The PDK used here is IHP SG13G2 with a modified .lib file: the timing, capacitance and power values were changed, while the .lef, .gds and wire RC files are unchanged. All results below are for the modified .lib, and differ from what the original PDK gives.

`config.mk`:
```
export PLATFORM = ihp-sg13g2
export DESIGN_NAME = store_unit
export DESIGN_NICKNAME = d
export VERILOG_FILES = /design/src/rtl/store_unit.sv
export SDC_FILE = /design/constraint.sdc
export NUM_CORES = 1
export LEC_CHECK = 0
export BUFFER_PORTS_ARGS = -buffer_cell sg13g2_buf_2
export CELL_PAD_IN_SITES_DETAIL_PLACEMENT = 1
export CELL_PAD_IN_SITES_GLOBAL_PLACEMENT = 1
export CORE_UTILIZATION = 37
export DETAILED_ROUTE_END_ITERATION = 6
export GPL_ROUTABILITY_DRIVEN = 0
export HOLD_SLACK_MARGIN = 0.12
export LIB_FILES = /design/modified/sg13g2_stdcell_typ_1p20V_25C.lib
export PLACE_DENSITY_LB_ADDON = 0.15
export SYNTH_ARGS = -nofsm -noshare
export SYNTH_HDL_FRONTEND = slang
export SYNTH_SLANG_ARGS = --single-unit
export TNS_END_PERCENT = 10
```
`constraint.sdc`:
```
create_clock -name clk -period 1.1 [get_ports clk]
set_clock_uncertainty 0.15 [all_clocks]
set_input_delay 0 -clock clk [delete_from_list [all_inputs] [get_ports clk]]
set_output_delay 0 -clock clk [all_outputs]
set_load 0.02 [all_outputs]
```
`src/rtl/store_unit.sv`:
```
// MEM-stage store path: alignment check, lane steering, SRAM write handshake.
// One outstanding store; completion or AdES reported as one-cycle pulses.
module store_unit #(
  parameter int ADDR_W = 32,
  parameter int DATA_W = 32
) (
  input  logic              clk,
  input  logic              resetn,
  input  logic              in_valid,
  output logic              in_ready,
  input  logic [2:0]        in_type,
  input  logic [ADDR_W-1:0] in_addr,
  input  logic [DATA_W-1:0] in_data,
  input  logic              flush,
  output logic              data_sram_req,
  output logic              data_sram_wr,
  output logic [1:0]        data_sram_size,
  output logic [ADDR_W-1:0] data_sram_addr,
  output logic [3:0]        data_sram_wstrb,
  output logic [DATA_W-1:0] data_sram_wdata,
  input  logic              data_sram_addr_ok,
  input  logic              data_sram_data_ok,
  output logic              st_done,
  output logic              st_ex,
  output logic [ADDR_W-1:0] st_badvaddr
);

  typedef enum logic [1:0] {
    IDLE,
    REQ,
    WAIT
  } state_t;

  state_t state, state_n;

  logic              mis;
  logic              load;
  logic              done_n;
  logic              ex_n;
  logic              cancel;
  logic              cancel_n;
  logic [1:0]        size_n;
  logic [3:0]        strb_n;
  logic [DATA_W-1:0] wdata_n;

  logic [1:0]        size_q;
  logic [ADDR_W-1:0] addr_q;
  logic [3:0]        strb_q;
  logic [DATA_W-1:0] wdata_q;

  always_comb begin
    size_n  = 2'd2;
    strb_n  = 4'b0000;
    wdata_n = in_data;
    mis     = 1'b0;
    unique case (1'b1)
      in_type[0]: begin
        size_n  = 2'd0;
        strb_n  = 4'b0001 << in_addr[1:0];
        wdata_n = {4{in_data[7:0]}};
      end
      in_type[1]: begin
        size_n  = 2'd1;
        strb_n  = in_addr[1] ? 4'b1100 : 4'b0011;
        wdata_n = {2{in_data[15:0]}};
        mis     = in_addr[0];
      end
      in_type[2]: begin
        strb_n = 4'b1111;
        mis    = |in_addr[1:0];
      end
      default: ;
    endcase
  end

  // cancel marks a write already in memory whose completion must stay silent
  always_comb begin
    state_n  = state;
    load     = 1'b0;
    done_n   = 1'b0;
    ex_n     = 1'b0;
    cancel_n = cancel;
    unique case (state)
      IDLE: begin
        if (in_valid && !flush) begin
          if (mis) begin
            ex_n = 1'b1;
          end else begin
            load    = 1'b1;
            state_n = REQ;
          end
        end
      end
      REQ: begin
        if (data_sram_addr_ok) begin
          if (data_sram_data_ok) begin
            state_n = IDLE;
            done_n  = !flush;
          end else begin
            state_n  = WAIT;
            cancel_n = flush;
          end
        end else if (flush) begin
          state_n = IDLE;
        end
      end
      WAIT: begin
        if (data_sram_data_ok) begin
          state_n  = IDLE;
          done_n   = !(cancel || flush);
          cancel_n = 1'b0;
        end else if (flush) begin
          cancel_n = 1'b1;
        end
      end
      default: state_n = IDLE;
    endcase
  end

  always_ff @(posedge clk or negedge resetn) begin
    if (!resetn) begin
      state       <= IDLE;
      cancel      <= 1'b0;
      st_done     <= 1'b0;
      st_ex       <= 1'b0;
      st_badvaddr <= '0;
      size_q      <= '0;
      addr_q      <= '0;
      strb_q      <= '0;
      wdata_q     <= '0;
    end else begin
      state   <= state_n;
      cancel  <= cancel_n;
      st_done <= done_n;
      st_ex   <= ex_n;
      if (ex_n) st_badvaddr <= in_addr;
      if (load) begin
        size_q  <= size_n;
        addr_q  <= in_addr;
        strb_q  <= strb_n;
        wdata_q <= wdata_n;
      end
    end
  end

  assign in_ready        = (state == IDLE);
  assign data_sram_req   = (state == REQ);
  assign data_sram_wr    = data_sram_req;
  assign data_sram_size  = size_q;
  assign data_sram_addr  = addr_q;
  assign data_sram_wstrb = strb_q;
  assign data_sram_wdata = wdata_q;

endmodule
```
`ihp-sg13g2_excerpts/config.mk`:
```
# From ihp-sg13g2/config.mk (excerpt)
# The design's config.mk overrides what is set with ?=.
export DONT_USE_CELLS += \
sg13g2_lgcp_1 \
sg13g2_sighold \
sg13g2_slgcp_1 \
sg13g2_dfrbp_2
export MIN_ROUTING_LAYER    ?= Metal2
export MAX_ROUTING_LAYER    ?= Metal5
```
`ihp-sg13g2_excerpts/tech.lef`:
```
# From ihp-sg13g2/lef/sg13g2_tech.lef (excerpt)
LAYER Metal2
  TYPE ROUTING ;
  DIRECTION VERTICAL ;
  PITCH 0.48 ;
  WIDTH 0.20 ;
END Metal2
LAYER Metal3
  TYPE ROUTING ;
  DIRECTION HORIZONTAL ;
  PITCH 0.42 ;
  WIDTH 0.20 ;
END Metal3
LAYER Metal4
  TYPE ROUTING ;
  DIRECTION VERTICAL ;
  PITCH 0.48 ;
  WIDTH 0.20 ;
END Metal4
LAYER Metal5
  TYPE ROUTING ;
  DIRECTION HORIZONTAL ;
  PITCH 0.42 ;
  WIDTH 0.20 ;
END Metal5
# From ihp-sg13g2/lef/sg13g2_stdcell.lef (excerpt)
SITE CoreSite
  CLASS CORE ;
  SIZE 0.48 BY 3.78 ;
END CoreSite
```
`ihp-sg13g2_excerpts/setRC.tcl`:
```
# From ihp-sg13g2/setRC.tcl (excerpt)
# kohm/um and pF/um, for estimates until the routed wires are extracted.
set_layer_rc -layer Metal2 -resistance 2.53519E-03 -capacitance 1.69121E-04
set_layer_rc -layer Metal3 -resistance 1.54329E-03 -capacitance 1.82832E-04
set_layer_rc -layer Metal4 -resistance 6.31424E-04 -capacitance 1.66454E-04
set_layer_rc -layer Metal5 -resistance 6.84051E-04 -capacitance 8.57431E-05
set_wire_rc -signal -resistance 2.07259E-03 -capacitance 1.73072E-04
set_wire_rc -clock -resistance 2.48603E-03 -capacitance 1.44812E-04
```
`ihp-sg13g2_excerpts/modified/cells.lib`:
```
/* modified .lib: these are not the original PDK's values */
/* Excerpt of the modified library that the flow read. Cells: for some kinds of gate, the type with
   the most instances after synthesis of the first run. It also covers part of the worst setup path
   after layout of the first run. Some of that path's arcs have their delay table, with only the
   index points near the path's slews and loads. Of an arc's conditions, only those that set its
   delay on the path are kept. Further tables are examples, with their first few index points only.
   Everything else is left out. */
/* /design/modified/sg13g2_stdcell_typ_1p20V_25C.lib (modified) */
library (sg13g2_stdcell_typ_1p20V_25C) {
  delay_model : table_lookup;
  capacitive_load_unit (1,pf);
  leakage_power_unit : "1pW";
  time_unit : "1ns";
  voltage_unit : "1V";
  nom_voltage : 1.2;
  power_lut_template (POWER_7x7ds1) {
    variable_1 : input_transition_time;
    variable_2 : total_output_net_capacitance;
  }
  lu_table_template (TIMING_DELAY_7x7ds1) {
    variable_1 : input_net_transition;
    variable_2 : total_output_net_capacitance;
  }
  power_lut_template (passive_POWER_7x1ds1) {
    variable_1 : input_transition_time;
  }
  cell (sg13g2_a21oi_1) {
    area : 9.072;
    cell_leakage_power : 186.598;
    pin (Y) {
      direction : "output";
      function : "!((A1*A2)+B1)";
      timing () {
        related_pin : "A1";
        timing_sense : negative_unate;
        timing_type : combinational;
        cell_rise (TIMING_DELAY_7x7ds1) {
          index_1 ("0.0186, 0.0966");
          index_2 ("0.001, 0.0234, 0.039");
          values ( \
            "0.0637979, 0.243036, 0.365481", \
            "0.098801, 0.28718, 0.410202" \
          );
        }
      }
    }
    pin (A1) {
      direction : "input";
      capacitance : 0.00286322;
      rise_capacitance : 0.00283662;
      fall_capacitance : 0.00288982;
    }
    pin (A2) {
      direction : "input";
      capacitance : 0.00289702;
      rise_capacitance : 0.00294103;
      fall_capacitance : 0.002853;
    }
    pin (B1) {
      direction : "input";
      capacitance : 0.00273438;
      rise_capacitance : 0.00280136;
      fall_capacitance : 0.0026674;
    }
  }
  cell (sg13g2_and2_1) {
    area : 9.072;
    cell_leakage_power : 166.508;
    pin (X) {
      direction : "output";
      function : "(A*B)";
      timing () {
        related_pin : "A";
        timing_sense : positive_unate;
        timing_type : combinational;
        cell_rise (TIMING_DELAY_7x7ds1) {
          index_1 ("0.0186, 0.0966");
          index_2 ("0.001, 0.0234, 0.039");
          values ( \
            "0.0868497, 0.176957, 0.234208", \
            "0.129018, 0.220401, 0.277552" \
          );
        }
      }
    }
    pin (A) {
      direction : "input";
      capacitance : 0.00289852;
      rise_capacitance : 0.00290058;
      fall_capacitance : 0.00289644;
    }
    pin (B) {
      direction : "input";
      capacitance : 0.00289118;
      rise_capacitance : 0.00295203;
      fall_capacitance : 0.00283032;
    }
  }
  cell (sg13g2_buf_8) {
    area : 23.5872;
    cell_leakage_power : 595.713;
    pin (X) {
      direction : "output";
      function : "A";
      timing () {
        related_pin : "A";
        timing_sense : positive_unate;
        timing_type : combinational;
        cell_fall (TIMING_DELAY_7x7ds1) {
          index_1 ("0.0966, 0.174");
          index_2 ("0.001, 0.1872, 0.312");
          values ( \
            "0.102202, 0.17029, 0.206784", \
            "0.127436, 0.197731, 0.23424" \
          );
        }
      }
    }
    pin (A) {
      direction : "input";
      capacitance : 0.0103646;
      rise_capacitance : 0.0105377;
      fall_capacitance : 0.0101915;
    }
  }
  cell (sg13g2_dfrbpq_1) {
    area : 48.9888;
    cell_leakage_power : 454.359;
    pin (Q) {
      direction : "output";
      function : "IQ";
    }
    pin (CLK) {
      direction : "input";
      capacitance : 0.00362828;
      rise_capacitance : 0.00388985;
      fall_capacitance : 0.00332312;
      internal_power () {
        rise_power (passive_POWER_7x1ds1) {
          index_1 ("0.0186, 0.0966, 0.174");
          values ( \
            "0.0125934, 0.012153, 0.0121831" \
          );
        }
      }
    }
    pin (D) {
      direction : "input";
      capacitance : 0.0018597;
      rise_capacitance : 0.00184648;
      fall_capacitance : 0.00187293;
    }
    pin (RESET_B) {
      direction : "input";
      capacitance : 0.00666352;
      rise_capacitance : 0.00667653;
      fall_capacitance : 0.00665268;
    }
    ff (IQ,IQN) {
      clear : "RESET_B'";
      clocked_on : "CLK";
      next_state : "D";
    }
  }
  cell (sg13g2_dfrbpq_2) {
    area : 50.8032;
    pin (Q) {
      direction : "output";
      function : "IQ";
      timing () {
        related_pin : "CLK";
        timing_sense : non_unate;
        timing_type : rising_edge;
        cell_fall (TIMING_DELAY_7x7ds1) {
          index_1 ("0.0186, 0.0966");
          index_2 ("0.001, 0.0468");
          values ( \
            "0.161792, 0.222294", \
            "0.198242, 0.258674" \
          );
        }
      }
    }
    pin (CLK) {
      direction : "input";
      capacitance : 0.00364057;
      rise_capacitance : 0.00390258;
      fall_capacitance : 0.00333488;
    }
    pin (D) {
      direction : "input";
      capacitance : 0.0018645;
      rise_capacitance : 0.00185146;
      fall_capacitance : 0.00187754;
    }
    pin (RESET_B) {
      direction : "input";
      capacitance : 0.00672124;
      rise_capacitance : 0.00673481;
      fall_capacitance : 0.00670994;
    }
    ff (IQ,IQN) {
      clear : "RESET_B'";
      clocked_on : "CLK";
      next_state : "D";
    }
  }
  cell (sg13g2_inv_1) {
    area : 5.4432;
    cell_leakage_power : 90.0946;
    pin (Y) {
      direction : "output";
      function : "!(A)";
      timing () {
        related_pin : "A";
        timing_sense : negative_unate;
        timing_type : combinational;
        cell_rise (TIMING_DELAY_7x7ds1) {
          index_1 ("0.0186, 0.0966, 0.174");
          index_2 ("0.001, 0.0234");
          values ( \
            "0.0259115, 0.10697", \
            "0.0501901, 0.160498", \
            "0.0623187, 0.202898" \
          );
        }
      }
    }
    pin (A) {
      direction : "input";
      capacitance : 0.00401443;
      rise_capacitance : 0.00408688;
      fall_capacitance : 0.00394199;
    }
  }
  cell (sg13g2_mux2_1) {
    area : 18.144;
    cell_leakage_power : 201.998;
    pin (X) {
      direction : "output";
      function : "(!S*A0)+(S*A1)";
      timing () {
        related_pin : "S";
        timing_sense : negative_unate;
        timing_type : combinational;
        when : "(A0 * !A1)";
        cell_rise (TIMING_DELAY_7x7ds1) {
          index_1 ("0.0186, 0.0966");
          index_2 ("0.001, 0.0234");
          values ( \
            "0.128274, 0.205132", \
            "0.165238, 0.242212" \
          );
        }
      }
      internal_power () {
        related_pin : "S";
        rise_power (POWER_7x7ds1) {
          index_1 ("0.0186, 0.0966");
          index_2 ("0.001, 0.0234, 0.039");
          values ( \
            "0.00753372, 0.00784962, 0.00787244", \
            "0.00745791, 0.00775779, 0.00780626" \
          );
        }
      }
    }
    pin (A0) {
      direction : "input";
      capacitance : 0.00378155;
      rise_capacitance : 0.00383929;
      fall_capacitance : 0.00372379;
    }
    pin (A1) {
      direction : "input";
      capacitance : 0.00392307;
      rise_capacitance : 0.00398058;
      fall_capacitance : 0.00386556;
    }
    pin (S) {
      direction : "input";
      capacitance : 0.00686842;
      rise_capacitance : 0.00693136;
      fall_capacitance : 0.00680548;
    }
  }
  cell (sg13g2_nand2_1) {
    area : 7.2576;
    cell_leakage_power : 102.369;
    pin (Y) {
      direction : "output";
      function : "!(A*B)";
    }
    pin (A) {
      direction : "input";
      capacitance : 0.00415574;
      rise_capacitance : 0.0042158;
      fall_capacitance : 0.00409568;
    }
    pin (B) {
      direction : "input";
      capacitance : 0.00428849;
      rise_capacitance : 0.00445828;
      fall_capacitance : 0.00411869;
    }
  }
  cell (sg13g2_nand4_1) {
    area : 10.8864;
    pin (Y) {
      direction : "output";
      function : "!(A*B*C*D)";
      timing () {
        related_pin : "A";
        timing_sense : negative_unate;
        timing_type : combinational;
        cell_fall (TIMING_DELAY_7x7ds1) {
          index_1 ("0.0186, 0.0966");
          index_2 ("0.001, 0.0234, 0.039");
          values ( \
            "0.0428566, 0.177157, 0.269036", \
            "0.0624629, 0.202126, 0.294349" \
          );
        }
      }
    }
    pin (A) {
      direction : "input";
      capacitance : 0.00413428;
      rise_capacitance : 0.00417956;
      fall_capacitance : 0.004089;
    }
    pin (B) {
      direction : "input";
      capacitance : 0.00433489;
      rise_capacitance : 0.00447405;
      fall_capacitance : 0.00419571;
    }
    pin (C) {
      direction : "input";
      capacitance : 0.00436186;
      rise_capacitance : 0.00451932;
      fall_capacitance : 0.0042044;
    }
    pin (D) {
      direction : "input";
      capacitance : 0.00431905;
      rise_capacitance : 0.00449463;
      fall_capacitance : 0.00414348;
    }
  }
  cell (sg13g2_nor2_2) {
    area : 10.8864;
    pin (Y) {
      direction : "output";
      function : "!(A+B)";
      timing () {
        related_pin : "A";
        timing_sense : negative_unate;
        timing_type : combinational;
        cell_rise (TIMING_DELAY_7x7ds1) {
          index_1 ("0.0186, 0.0966");
          index_2 ("0.001, 0.0234, 0.039");
          values ( \
            "0.0421522, 0.113637, 0.162169", \
            "0.0671191, 0.146481, 0.195865" \
          );
        }
      }
    }
    pin (A) {
      direction : "input";
      capacitance : 0.00597742;
      rise_capacitance : 0.00593033;
      fall_capacitance : 0.00602451;
    }
    pin (B) {
      direction : "input";
      capacitance : 0.00577245;
      rise_capacitance : 0.00592365;
      fall_capacitance : 0.00562124;
    }
  }
  cell (sg13g2_nor2b_1) {
    area : 9.072;
    cell_leakage_power : 160.217;
    pin (Y) {
      direction : "output";
      function : "!(A+!B_N)";
    }
    pin (A) {
      direction : "input";
      capacitance : 0.00301118;
      rise_capacitance : 0.0030873;
      fall_capacitance : 0.00293507;
    }
    pin (B_N) {
      direction : "input";
      capacitance : 0.00233391;
      rise_capacitance : 0.00236501;
      fall_capacitance : 0.00230281;
    }
  }
  cell (sg13g2_o21ai_1) {
    area : 9.072;
    cell_leakage_power : 117.775;
    pin (Y) {
      direction : "output";
      function : "!((A1+A2)*B1)";
      timing () {
        related_pin : "A1";
        timing_sense : negative_unate;
        timing_type : combinational;
        cell_rise (TIMING_DELAY_7x7ds1) {
          index_1 ("0.0186, 0.0966");
          index_2 ("0.001, 0.0234, 0.039");
          values ( \
            "0.0748625, 0.250462, 0.370702", \
            "0.10679, 0.286756, 0.407313" \
          );
        }
      }
      internal_power () {
        related_pin : "B1";
        rise_power (POWER_7x7ds1) {
          index_1 ("0.0186, 0.0966, 0.174");
          index_2 ("0.001, 0.0234");
          values ( \
            "0.0012083, 0.00157471", \
            "0.00109887, 0.00140631", \
            "0.00120466, 0.00130311" \
          );
        }
      }
    }
    pin (A1) {
      direction : "input";
      capacitance : 0.00380985;
      rise_capacitance : 0.00391452;
      fall_capacitance : 0.00370518;
    }
    pin (A2) {
      direction : "input";
      capacitance : 0.00377488;
      rise_capacitance : 0.00398612;
      fall_capacitance : 0.00356364;
    }
    pin (B1) {
      direction : "input";
      capacitance : 0.00362688;
      rise_capacitance : 0.00372857;
      fall_capacitance : 0.00352519;
    }
  }
  cell (sg13g2_or4_1) {
    area : 14.5152;
    cell_leakage_power : 147.69;
    pin (X) {
      direction : "output";
      function : "(A+B+C+D)";
      timing () {
        related_pin : "A";
        timing_sense : positive_unate;
        timing_type : combinational;
        cell_rise (TIMING_DELAY_7x7ds1) {
          index_1 ("0.0186, 0.0966, 0.174");
          index_2 ("0.001, 0.0234, 0.039");
          values ( \
            "0.086464, 0.175604, 0.232161", \
            "0.141606, 0.230551, 0.287127", \
            "0.179711, 0.270236, 0.326606" \
          );
        }
      }
    }
    pin (A) {
      direction : "input";
      capacitance : 0.00245846;
      rise_capacitance : 0.00247097;
      fall_capacitance : 0.00244595;
    }
    pin (B) {
      direction : "input";
      capacitance : 0.00237229;
      rise_capacitance : 0.00240564;
      fall_capacitance : 0.00233896;
    }
    pin (C) {
      direction : "input";
      capacitance : 0.00234117;
      rise_capacitance : 0.0023896;
      fall_capacitance : 0.00229275;
    }
    pin (D) {
      direction : "input";
      capacitance : 0.00226318;
      rise_capacitance : 0.00236224;
      fall_capacitance : 0.00216411;
    }
  }
}
```
(results with the modified .lib)
; The excerpt's cells in the synthesized netlist of the first run
[synth_cells_by_type]
columns = cell, count, total_area_um2
row1 = dfrbpq_1, 107, 5241.8
row2 = mux2_1, 74, 1342.7
row3 = o21ai_1, 34, 308.4
row4 = nand2_1, 34, 246.8
row5 = a21oi_1, 22, 199.6
row6 = nor2b_1, 11, 99.8
row7 = and2_1, 9, 81.6
row8 = buf_8, 8, 188.7
row9 = inv_1, 6, 32.7
row10 = nor2_2, 2, 21.8
row11 = or4_1, 1, 14.5
row12 = nand4_1, 1, 10.9
row13 = types not in the excerpt (7), 24, 281.2
row14 = all cells, 333, 8070.5

; Cell delays on the worst setup path of the routed design of the first run
; With extracted wires. A load is pins plus wire; the timer also models wire resistance, so a delay can differ from the table's value at that load.
[layout_path_start]
kind = register to register
launch_clock_arrival_ns = 0.3344
[layout_arcs]
columns = cell, arc, edges, input_wire_delay_ns, input_transition_ns, fanout, output_load_pF, arc_delay_ns, t_out_ns
row1 = dfrbpq_2, CLK to Q, rise to fall, 0.0000, 0.0339, 2, 0.0123, 0.1838, 0.5183
row2 = nor2_2, A to Y, fall to rise, 0.0002, 0.0312, 3, 0.0152, 0.0922, 0.6107
row3 = nand4_1, A to Y, rise to fall, 0.0001, 0.0844, 2, 0.0151, 0.1466, 0.7573
row4 = buf_8, A to X, fall to fall, 0.0002, 0.1501, 6, 0.0855, 0.1502, 0.9077
row5 = buf_16, A to X, fall to fall, 0.0008, 0.0511, 8, 0.0733, 0.0929, 1.0014
row6 = buf_16, A to X, fall to fall, 0.0016, 0.0303, 8, 0.0726, 0.0827, 1.0858
row7 = mux2_1, S to X, fall to rise, 0.0007, 0.0295, 1, 0.0091, 0.1612, 1.2476
[layout_capture]
arrival_time_ns = 1.2478
required_time_ns = 1.1644
path_slack_ns = -0.0834

(results with the modified .lib)
==> summary.md, run 1 <==
| Metric | Value |
|---|---|
| CTS sink count | between 100 and 150 |
| Sequential share of the synthesized area | 64.95% |
| Status | complete, but fails checks |
| Crit path launch | state[0] |
| Post-synthesis simple-gate area fraction | 6.160% |
| CP arrival | roughly 1.3 ns |
| RSZ-0062 raised after global routing | yes |
| Compound-Gate Fraction of Synth Area | 8.071% |
| Post-synthesis mux area share | ~17% |
| CP required | 1.16 ns |
| Worst hold slack | -0.04096 ns |
| H-tree depth | 4 |
| IO buf count | between 150 and 200 |
| Fill count | 1234 |
| Wire per inst | around 32 µm |
| Antenna cells | 0 |
| Normalized max-slew margin | 89.23% |
| Root Buffer | buf_8 |
| Combinational family with the most area after synthesis | multiplexers |
| DRT Metal2 WL | 13.07 mm |
| Gr usage total | 9.120% |
| Initial Utilization | approximately two fifths |
| Die area | 33380 µm² |
| #FFs+latches synth | 107 |
| Largest cells by area after synthesis | dfrbpq_1, mux2_1, o21ai_1 |
| Yosys warns | 1 |
| Mapped Cells | 333 |
| Final Max Tran Viols | 0 |
| FF-to-FF End | data_sram_addr[21] |
| Via count | 3959 |
| Worst-path fanout max | 8 |
| Metal3 Wirelength | 9.552 mm |
| # rows | 38 |
| Synthesized area per cell | between 20 and 25 µm² |
| Worst Max-Slew Pin Slew | 0.2701 ns |
| Setup Viol. Count Final | 96 |
| Worst hold stages | 5 |
| Most used DFF post-synth | dfrbpq_1 |
| Final Util | between 60% and 70% |
| Post-route DRC | 0 |
| Worst Setup End Kind | flop |
| Largest net degree at the start of global routing | 17 |
| Synth top area share | 64.95% |
| Synth Net Count | 406 |
| Netlist cell types | 19 |
| Max Cap Viol | 0 |
| Tapcell Cnt | 0 |
| Area Growth Syn to Fin | 64.48% |
| Post-synth top area cell | dfrbpq_1 |
| Fin crit share | 107.6% |
| Final ANT Viol Nets | 0 |
| First-pass iteration count of the detailed router | 4 |
| Xor/xnor share of the synthesized area | 0% |
| Top cells by count, synth | dfrbpq_1, mux2_1, nand2_1, o21ai_1, a21oi_1 |
| Worst reg2reg setup slack | -0.08 ns |
| Worst setup path end | data_sram_addr[21] |
| Total power | 13.09 mW |
| CTS tree | done |
| Setup CP Type | reg -> reg |
| Fin crit period | 1.183 ns |
| WL final | 22.91 mm |
| Max Clk Rate | 0.8450 GHz |
| Worst R2R Start | state[0] |
| Worst setup margin | -0.08336 ns |
| Vias in the first global route | 4414 |
| Share of layout cells above drive strength 1 | 35.06% |
| Synth Cell Area | approximately 8100 µm² |
| Max-fanout violation count | 1 |
| Clock buffer depth | 2 |
| Pwr dens | 986.3 nW/µm² |
| Layout Nets | 773 |
| GRT overflow | 0 |
| Clock Latency Late Sink | about 0.33 ns |
| CTS Buf Count | 17 |
| Die X-Extent | 182.7 µm |
| Die Y | approximately 180 µm |
| Max IR drop VDD | just over 0.007 V |
| Final Hold Fails | 1 |
| Core box area | approximately 21000 µm² |
| Worst hold path type | in -> reg |
| First-pass GRT wire length | ~34 mm |
| Failing checks | negative hold slack, max-fanout violations, negative setup slack |
| Via density | 5.553 |
| Initial DRC Count | 112 |
| Metal4 WL | just under 300 µm |
| Reg2reg path depth | 6 |
| DPL Wire Length | 15.65 mm |
| Initial antenna violation count | 0 |
| Clock-pin slew on the worst setup and hold paths | 0.03 ns |
| Leakage power | 606.6 nW |
| Worst Setup Start Kind | flop |
| Top-count cell post-synth | dfrbpq_1 |
| Num ports | 180 |
## metrics by stage
step                instances  cell area, µm²  setup TNS (ns)  setup WS, ns
floorplan                 333            8154          -1.462      -0.04738
global placement          559           10320          -2.516      -0.08333
detailed placement        559           10320          -3.953       -0.1199
CTS                       705           13070          -3.040      -0.07257
global route              713           13270          -8.936       -0.1276
finish                    713           13270          -4.352      -0.08336
## sequential cells by signal (all words and copies together) (netlist names)
name and flops:
data_sram_size 2, data_sram_wdata 32, state 2, data_sram_addr 32
data_sram_wstrb 4, cancel 1, st_ex 1, st_done 1
st_badvaddr 32
## placed cells by master, fill, tap and decap left out, drive strengths merged
| master | n |
|---|---|
| nand2b | 1 |
| and2 | 9 |
| a21oi | 22 |
| nor2 | 2 |
| o21ai | 34 |
| a221oi | 9 |
| nor2b | 11 |
| a21o | 1 |
| nand4 | 1 |
| or4 | 1 |
| mux2 | 74 |
| nand2 | 34 |
| dfrbpq | 107 |
| inv | 11 |
| buf | 286 |
| nand3b | 1 |
| dlygate4sd3 | 109 |
## kinds of logic (layout without fill, tap and decap cells)
group                  after synthesis  after routing
and+or+nand+nor                     60             60
AOI/OAI and AO/OA                   66             66
DFF                                107            107
buffers and inverters               26            406
muxes                               74             74
## timing repair
item / 4_1_cts / 5_1_grt
setup endpoints to repair: 80 / 106
endpoints found under the hold margin: 175 / 16
hold buffers: 107 / 3
pin swaps: 1 / 18
gates cloned: 0 / 0
resized for setup: 11 / 19
setup buffers: 7 / 7
## worst max-delay path: stages (launching register included)
cell and delay (ns):
dfrbpq_2 0.18, nor2_2 0.09, nand4_1 0.15, buf_8 0.15
buf_16 0.09, buf_16 0.08, mux2_1 0.16
## layer usage
metal	up-vias	global-route usage [%]	part of all wire, %
Metal5	-	0	0
Metal4	0	0.05374	1.3
Metal3	43	13.74	42
Metal2	1907	23.81	57
Metal1	2009	-	-
## cell type report
cell class / count / area [µm²] / share of cell area [%]
clock buffer: 27 / 821.9 / 6.192
sequential: 107 / 5245 / 39.52
multi-input combinational: 200 / 2506 / 18.88
clock inverter: 5 / 27.22 / 0.2050
inverter: 6 / 32.66 / 0.2460
timing repair buffer: 368 / 4641 / 34.96
## how the worst min path moves through the flow
stage / startpoint / end / slack (ns)
after global routing: in_valid / data_sram_wdata[12] / -0.03
after floorplan: data_sram_data_ok / state[1] / -0.09
after CTS: in_valid / data_sram_wdata[12] / -0.01
after global placement: data_sram_data_ok / state[1] / 0.004
after detailed placement: data_sram_data_ok / state[1] / 0.01
final: in_valid / data_sram_wdata[12] / -0.04
## power breakdown
group / total [mW] / internal [mW] / switching [mW]
combinational: 2.34 / 0.963 / 1.38
clock: 2.93 / 1.55 / 1.38
sequential: 7.82 / 7.41 / 0.417
total: 13.1 / 9.92 / 3.17
Power figures use the tool's default switching activity.
==> inputs of run 2 (changes only) <==
--- a/config.mk
+++ b/config.mk
@@ -9,6 +9,7 @@
 export CELL_PAD_IN_SITES_DETAIL_PLACEMENT = 1
 export CELL_PAD_IN_SITES_GLOBAL_PLACEMENT = 1
 export CORE_UTILIZATION = 37
+export CTS_BUF_LIST = sg13g2_buf_8
 export DETAILED_ROUTE_END_ITERATION = 6
 export GPL_ROUTABILITY_DRIVEN = 0
 export HOLD_SLACK_MARGIN = 0.12
(results with the modified .lib)
==> run 2 against run 1 <==
Effect of this change:
- the run ends with max-fanout violations, negative setup slack unresolved
- die area unchanged
- global-route usage decreased by 0.28 points
- first-iteration DRC count down 14%
- total power is 8.1% lower
- clock power is 33% lower
- via count fell by 5.1%
- routed wire length decreased by 4.9%
- highest routed layer unchanged
- worst setup slack lost 0.0077 ns
- combinational power fell by 3%
==> summary.md, run 2 (synthesis gave the netlist of run 1 again) <==
| Metric | Value |
|---|---|
| Worst hold path type | in -> reg |
| Worst Setup Start Kind | flop |
| Normalized max-slew margin | 89.08% (-0.15 points) |
| CP Cell Sequence | nor2_2 -> nand4_1 -> buf_4 -> buf_4 -> buf_1 -> o21ai_1 |
| Commonest non-fill, non-tap cell in the layout | buf_2 |
| Die X-Extent | 182.7 µm (unchanged) |
| Layout Nets | 736 (-4.8%) |
| Worst-path fanout max | 8 (unchanged) |
| Initial Utilization | 38.13% (unchanged) |
| Worst setup path end | data_sram_wdata[30] |
| Gr usage total | 8.840% (-0.28 points) |
| First-pass GRT wire length | 32.72 mm (-3.1%) |
| Worst hold slack | 0.02331 ns (+0.06428 ns) |
| WL final | 21.78 mm (-4.9%) |
| Cell repeated most along the worst path | buf_4 |
| FF-to-FF End | data_sram_wdata[30] |
| CP required | 1.07 ns (-0.09 ns) |
| Root Buffer | buf_8 |
| Clock Latency Late Sink | 0.26 ns (-0.07 ns) |
| Setup Viol. Count Final | 76 (-21%) |
| RSZ-0062 raised after global routing | yes |
| First-pass iteration count of the detailed router | 4 (unchanged) |
| Fill count | 1281 (+3.8%) |
| # rows | 38 (unchanged) |
| Max Cap Viol | 0 (unchanged) |
| DRT Metal2 WL | 12.21 mm (-6.5%) |
| Hold-fix buffer count after cts | 79 (-26%) |
| Initial antenna violation count | 0 (unchanged) |
| DPL Wire Length | 15.65 mm (unchanged) |
| Worst path top cell family by delay | buffers and inverters |
| Pwr dens | 978.5 nW/µm² (-0.79%) |
| Clock-pin slew on the worst setup and hold paths | 0.04 ns (about the same) |
| Metal3 Wirelength | 9.239 mm (-3.3%) |
| Max Clk Rate | 0.8396 GHz (-0.65%) |
| Share of layout cells above drive strength 1 | 36.83% (+1.8 points) |
| IO buf count | 179 (unchanged) |
| Num ports | 180 (unchanged) |
| CP arrival | 1.16 ns (-0.09 ns) |
| Worst setup margin | -0.09107 ns (-0.007703 ns) |
| Area Growth Syn to Fin | 52.36% |
| Slowest CP cell | dfrbpq_2 |
| Reg2reg path depth | 6 (unchanged) |
| Via density | 5.561 (+0.15%) |
| Total power | 12.03 mW (-8.1%) |
| Initial DRC Count | 96 (-14%) |
| Tapcell Cnt | 0 (unchanged) |
| Clock buffer depth | 2 (unchanged) |
| WP buf/inv | 3 (unchanged) |
| Wire per inst | 32.21 µm (+0.25%) |
| H-tree depth | 4 (unchanged) |
| Post-route DRC | 0 (unchanged) |
| Largest net degree at the start of global routing | 17 (unchanged) |
| Slowest Stage Delay on Critical Path | 0.19 ns (about the same) |
| Max-fanout violation count | 1 (unchanged) |
| Core box area | 21170 µm² (unchanged) |
| Setup TNS | -2.962 ns (+1.390 ns) |
| Final Hold Fails | 0 (-1) |
| CTS Buf Count | 17 (unchanged) |
| CTS tree | done |
| Failing checks | max-fanout violations, negative setup slack |
| Worst Setup End Kind | flop |
| Final Util | 58.09% (-4.6 points) |
| Leakage power | 671.2 nW (+11%) |
| Metal4 WL | 325 µm (+11%) |
| Worst reg2reg setup slack | -0.09 ns (about the same) |
| Fin crit period | 1.191 ns (+0.007703 ns) |
| Setup CP Type | reg -> reg |
| Antenna cells | 0 (unchanged) |
| Die area | 33380 µm² (unchanged) |
| Commonest cells after routing, fill and taps aside | buf_2, dfrbpq_1, dlygate4sd3_1, mux2_1 |
| Via count | 3759 (-5.1%) |
| Fin crit share | 108.3% (+0.70 points) |
| Die Y | 182.7 µm (unchanged) |
| CTS sink count | 107 (unchanged) |
| Final ANT Viol Nets | 0 (unchanged) |
| Worst R2R Start | state[1] |
| Status | complete, but fails checks |
| Max IR drop VDD | 0.01368 V (+92%) |
| Final Max Tran Viols | 0 (unchanged) |
| Worst Max-Slew Pin Slew | 0.2739 ns (+0.003750 ns) |
| Stages on worst setup path | 6 (unchanged) |
| GRT overflow | 0 (unchanged) |
| Vias in the first global route | 4278 (-3.1%) |
| Crit path launch | state[1] |
## run 2: cell types whose count changed in the layout (fill, tap and decap cells not counted), sizes merged
cell and change:
dlygate4sd3 -31, inv +10, dlygate4sd2 +1, buf -17
## run 2: tightest hold or removal path: stages
cell and delay (ns):
buf_2 0.06, nor2b_1 0.06, nand4_1 0.06, buf_4 0.14, o21ai_1 0.08
## run 2: worst min-delay path by stage
stage / to / cells past startpoint / from / slack (ns)
finish: data_sram_wdata[12] / 5 / flush / 0.02
detailed placement: state[1] / 2 / data_sram_data_ok / 0.01
global placement: state[1] / 2 / data_sram_data_ok / 0.004
global route: data_sram_wdata[12] / 5 / flush / 0.03
floorplan: state[1] / 1 / data_sram_data_ok / -0.09
CTS: data_sram_wdata[12] / 5 / flush / 0.004
## run 2: timing repair
item	CTS	global route
endpoints found under the setup margin	85	102
setup buffers	5	3
endpoints found under the hold margin	137	2
gates resized for setup	12	13
pin swaps	4	2
## run 2: layout make-up
class                   count  area (µm²)  area share [%]
clock buffers              17       401.0           3.261
flip-flops and latches    107        5245           42.66
clock inverters            15       81.65          0.6640
repair buffers            331        4028           32.76
inverters                   6       34.47          0.2804
multi-input cells         200        2506           20.38
## run 2: layer usage
metal,up-vias,GRT usage [%],share of wire (%)
Metal4,0,0.09405,1.5
Metal1,1943,-,-
Metal5,-,0,0
Metal3,47,13.30,42
Metal2,1769,23.06,56
## run 2: stage by stage
stage	cells	area [µm²]	worst slack [ns]
2_1_floorplan	333	8154	-0.04738
3_3_place_gp	559	10320	-0.08333
3_5_place_dp	559	10320	-0.1199
4_1_cts	675	12230	-0.07607
5_1_grt	676	12300	-0.1581
6_report	676	12300	-0.09107
## run 2: where the power goes
| part | switching (mW) | internal, mW |
|---|---|---|
| Sequential | 0.411 | 7.40 |
| Combinational | 1.35 | 0.914 |
| Clock | 1.18 | 0.783 |
==> inputs of run 3 (changes only) <==
--- a/config.mk
+++ b/config.mk
@@ -5,10 +5,11 @@
 export SDC_FILE = /design/constraint.sdc
 export NUM_CORES = 1
 export LEC_CHECK = 0
+export ABC_AREA = 1
 export BUFFER_PORTS_ARGS = -buffer_cell sg13g2_buf_2
 export CELL_PAD_IN_SITES_DETAIL_PLACEMENT = 1
 export CELL_PAD_IN_SITES_GLOBAL_PLACEMENT = 1
-export CORE_UTILIZATION = 37
+export CORE_UTILIZATION = 36
 export CTS_BUF_LIST = sg13g2_buf_8
 export DETAILED_ROUTE_END_ITERATION = 6
 export GPL_ROUTABILITY_DRIVEN = 0
(results with the modified .lib)
==> run 3 against run 2 <==
Effect of this change:
- the flow finishes with violations (negative hold slack, max-fanout violations, negative setup slack)
- first-iteration DRC count rose by 110%
- maximum frequency grew 4.9%
- flip-flop and latch count is the same
- global-route usage grew 0.40 points
- worst setup slack better by 0.055 ns
- hold slack got worse by 0.19 ns
- combinational power increased by 3%
- area after synthesis grew 7.7%
- via count rose by 29%
- total power down 0.60%
- cell count grew 38%
- synthesized cell count increased by 65%
- critical path type is now in -> reg
==> summary.md, run 3 <==
| Metric | Value |
|---|---|
| Status | complete, but fails checks |
| Failing checks | negative hold slack, max-fanout violations, negative setup slack |
| Crit path launch | in_data[10] |
| HP Start | flush |
| Share of layout cells above drive strength 1 | 29.68% (-7.2 points) |
| Via density | 5.230 (-5.9%) |
| Worst R2R Start | state[1] |
| #FFs+latches synth | 107 (unchanged) |
| Worst hold path type | in -> reg |
| Total power | 11.96 mW (-0.60%) |
| Fill count | 1565 (+22%) |
| Normalized max-slew margin | 85.61% (-3.5 points) |
| Tapcell Cnt | 0 (unchanged) |
| Sequential share of power | 64.6% (-0.3 points) |
| Initial DRC Count | 206 (+110%) |
| RSZ-0062 raised after global routing | yes |
| Commonest cells after routing, fill and taps aside | nand2_1, buf_2, dlygate4sd3_1, dfrbpq_1, o21ai_1 |
| Setup Viol. Count Final | 22 (-71%) |
| # rows | 40 (+5.3%) |
| Die Y | 190.4 µm (+4.2%) |
| Initial Utilization | 37.07% (-1.1 points) |
| Metal4 Track Usage GR | 0.07373% (-0.020 points) |
| Die X-Extent | 190.4 µm (+4.2%) |
| CTS sink count | 107 (unchanged) |
| Worst-path fanout max | 2 (-6) |
| Top-count cell post-synth | nand2_1 |
| DPL Wire Length | 18.20 mm (+16%) |
| Max Clk Rate | 0.8805 GHz (+4.9%) |
| Synthesized area per cell | 15.83 µm² (-35%) |
| Clock buffer depth | 2 (unchanged) |
| Final ANT Viol Nets | 0 (unchanged) |
| Pwr dens | 858.8 nW/µm² (-12%) |
| Netlist cell types | 18 (-1) |
| Yosys warns | 1 (unchanged) |
| Post-synth top area cell | dfrbpq_1 |
| CTS tree | done |
| Largest cells by area after synthesis | dfrbpq_1, nand2_1, o21ai_1 |
| Worst hold slack | -0.1657 ns (-0.1890 ns) |
| Worst Max-Slew Pin Slew | 0.3608 ns (+0.08696 ns) |
| Clk pwr share | 16.0% (-0.3 points) |
| CTS Buf Count | 17 (unchanged) |
| Layout Nets | 1000 (+36%) |
| Vias in the first global route | 5286 (+24%) |
| Gr usage total | 9.243% (+0.40 points) |
| Fin crit period | 1.136 ns (-0.05532 ns) |
| Final Max Tran Viols | 0 (unchanged) |
| Pre-CTS setup slack | -0.08665 ns (+0.03322 ns) |
| Max IR drop VDD | 0.01466 V (+7.1%) |
| Most used DFF post-synth | dfrbpq_1 |
| Leakage power | 687.1 nW (+2.4%) |
| Die area | 36240 µm² (+8.6%) |
| First-pass iteration count of the detailed router | 4 (unchanged) |
| Synth Net Count | 622 (+53%) |
| First-pass GRT wire length | 37.89 mm (+16%) |
| Sequential share of the synthesized area | 60.31% (-4.6 points) |
| Fin crit share | 103.2% (-5.0 points) |
| Commonest non-fill, non-tap cell in the layout | nand2_1 |
| Net Sw Power | 3.043 mW (+3.7%) |
| Switch share | 25.45% (+1.1 points) |
| CP required | 1.10 ns (+0.03 ns) |
| IO buf count | 179 (unchanged) |
| Internal power | 8.915 mW (-2.0%) |
| Worst setup margin | -0.03574 ns (+0.05532 ns) |
| Clock Latency Late Sink | 0.26 ns (about the same) |
| Initial antenna violation count | 0 (unchanged) |
| Root Buffer | buf_8 |
| Antenna cells | 0 (unchanged) |
| Wire per inst | 27.16 µm (-16%) |
| CP arrival | 1.14 ns (-0.02 ns) |
| Worst Setup End Kind | flop |
| Core box area | 23440 µm² (+11%) |
| Synth Cell Area | 8691 µm² (+7.7%) |
| Setup CP Type | in -> reg |
| Metal2 Use GR | 24.67% (+1.6 points) |
| Max Cap Viol | 0 (unchanged) |
| Synth top area share | 60.31% (-4.6 points) |
| Final Util | 59.40% (+1.3 points) |
| Num ports | 180 (unchanged) |
| Final Hold Fails | 1 (+1) |
| Largest net degree at the start of global routing | 17 (unchanged) |
| H-tree depth | 4 (unchanged) |
| Via count | 4864 (+29%) |
| Area Growth Syn to Fin | 60.23% |
| GRT overflow | 0 (unchanged) |
| Post-route DRC | 0 (unchanged) |
| Metal3 Track Usage GR | 13.47% (+0.17 points) |
| Worst Setup Start Kind | primary input |
| Layer with the highest usage | Metal2 |
| Top cells by count, synth | nand2_1, dfrbpq_1, o21ai_1 |
| Combinational fraction of design power | 19.5% (+0.7 points) |
| Max-fanout violation count | 1 (unchanged) |
| Clock-pin slew on the worst setup and hold paths | 0.04 ns (about the same) |
| Mapped Cells | 549 (+65%) |
| WL final | 25.26 mm (+16%) |
run 3: cell types whose count changed after synthesis, moves of 9 or more:
cell and delta:
a21oi_1 -14, a221oi_1 -9, and2_1 -9, buf_4 +14, inv_1 +40, mux2_1 -74
nand2_1 +222, nand2b_1 +10, o21ai_1 +24
run 3: critical path: stages:
cell	delay [ns]
dlygate4sd3_1	0.37
buf_2	0.08
nand2_1	0.03
nand2_1	0.05
a21oi_1	0.11
dlygate4sd3_1	0.41
nand2b_1	0.06
nand2_1	0.03
run 3: worst paths after layout:
path | endpoint | depth (start not counted) | slack (ns)
max | data_sram_wdata[26] | 8 | -0.04
min | cancel | 5 | -0.17
max reg2reg | data_sram_wdata[11] | 8 | -0.03
min reg2reg | cancel | 2 | 0.12
max in group asynchronous | data_sram_wdata[19] | 4 | 0.21
min in group asynchronous | data_sram_addr[25] | 3 | 0.15
run 3: routing by layer:
metal   up-vias  wire length (µm)
Metal1     2537                 -
Metal2     2255             14480
Metal3       72             10340
Metal4        0               443
Metal5        -                 0
run 3: per-stage QoR:
stage          TNS [ns]  std cells  area, µm²
6_report        -0.2690        930      13930
3_5_place_dp     -2.835        786      10980
3_3_place_gp    -0.6958        785      10970
2_1_floorplan         0        549       8691
4_1_cts         -0.1494        922      13550
5_1_grt          -4.833        930      13930
run 3: logic make-up after synthesis:
| logic type | Yosys count | synth area share, % |
|---|---|---|
| DFF | 107 | 60.31 |
| and+or+nand+nor | 295 | 25.41 |
| buffers and inverters | 81 | 7.390 |
| AOI/OAI and AO/OA | 66 | 6.889 |
run 3: final cells by class:
| type | instances | area [µm²] | share of cell area, % |
|---|---|---|---|
| Timing Repair Buffer | 387 | 5111 | 36.70 |
| Sequential cell | 107 | 5245 | 37.67 |
| Multi-Input combinational cell | 361 | 2818 | 20.23 |
| Clock buffer | 17 | 401.0 | 2.879 |
| Inverter | 53 | 323.0 | 2.319 |
| Clock inverter | 5 | 27.22 | 0.1954 |
run 3: timing repair:
action | CTS | global route
setup buffers | 8 | 5
gates resized for setup | 38 | 31
pin swaps | 12 | 20
setup endpoints to repair | 82 | 105
hold endpoints to repair | 121 | 13
hold buffers | 106 | 4
run 3: power groups by stage:
stage                     Sequential [mW]  Combinational, mW  Clock (mW)
after global placement               7.78               1.99           0
final                                7.72               2.33        1.91
after floorplan                      8.19              0.551           0
after detailed placement             7.78               2.06           0
after CTS                            7.73               2.28        1.95
after global routing                 7.80               2.55        2.08
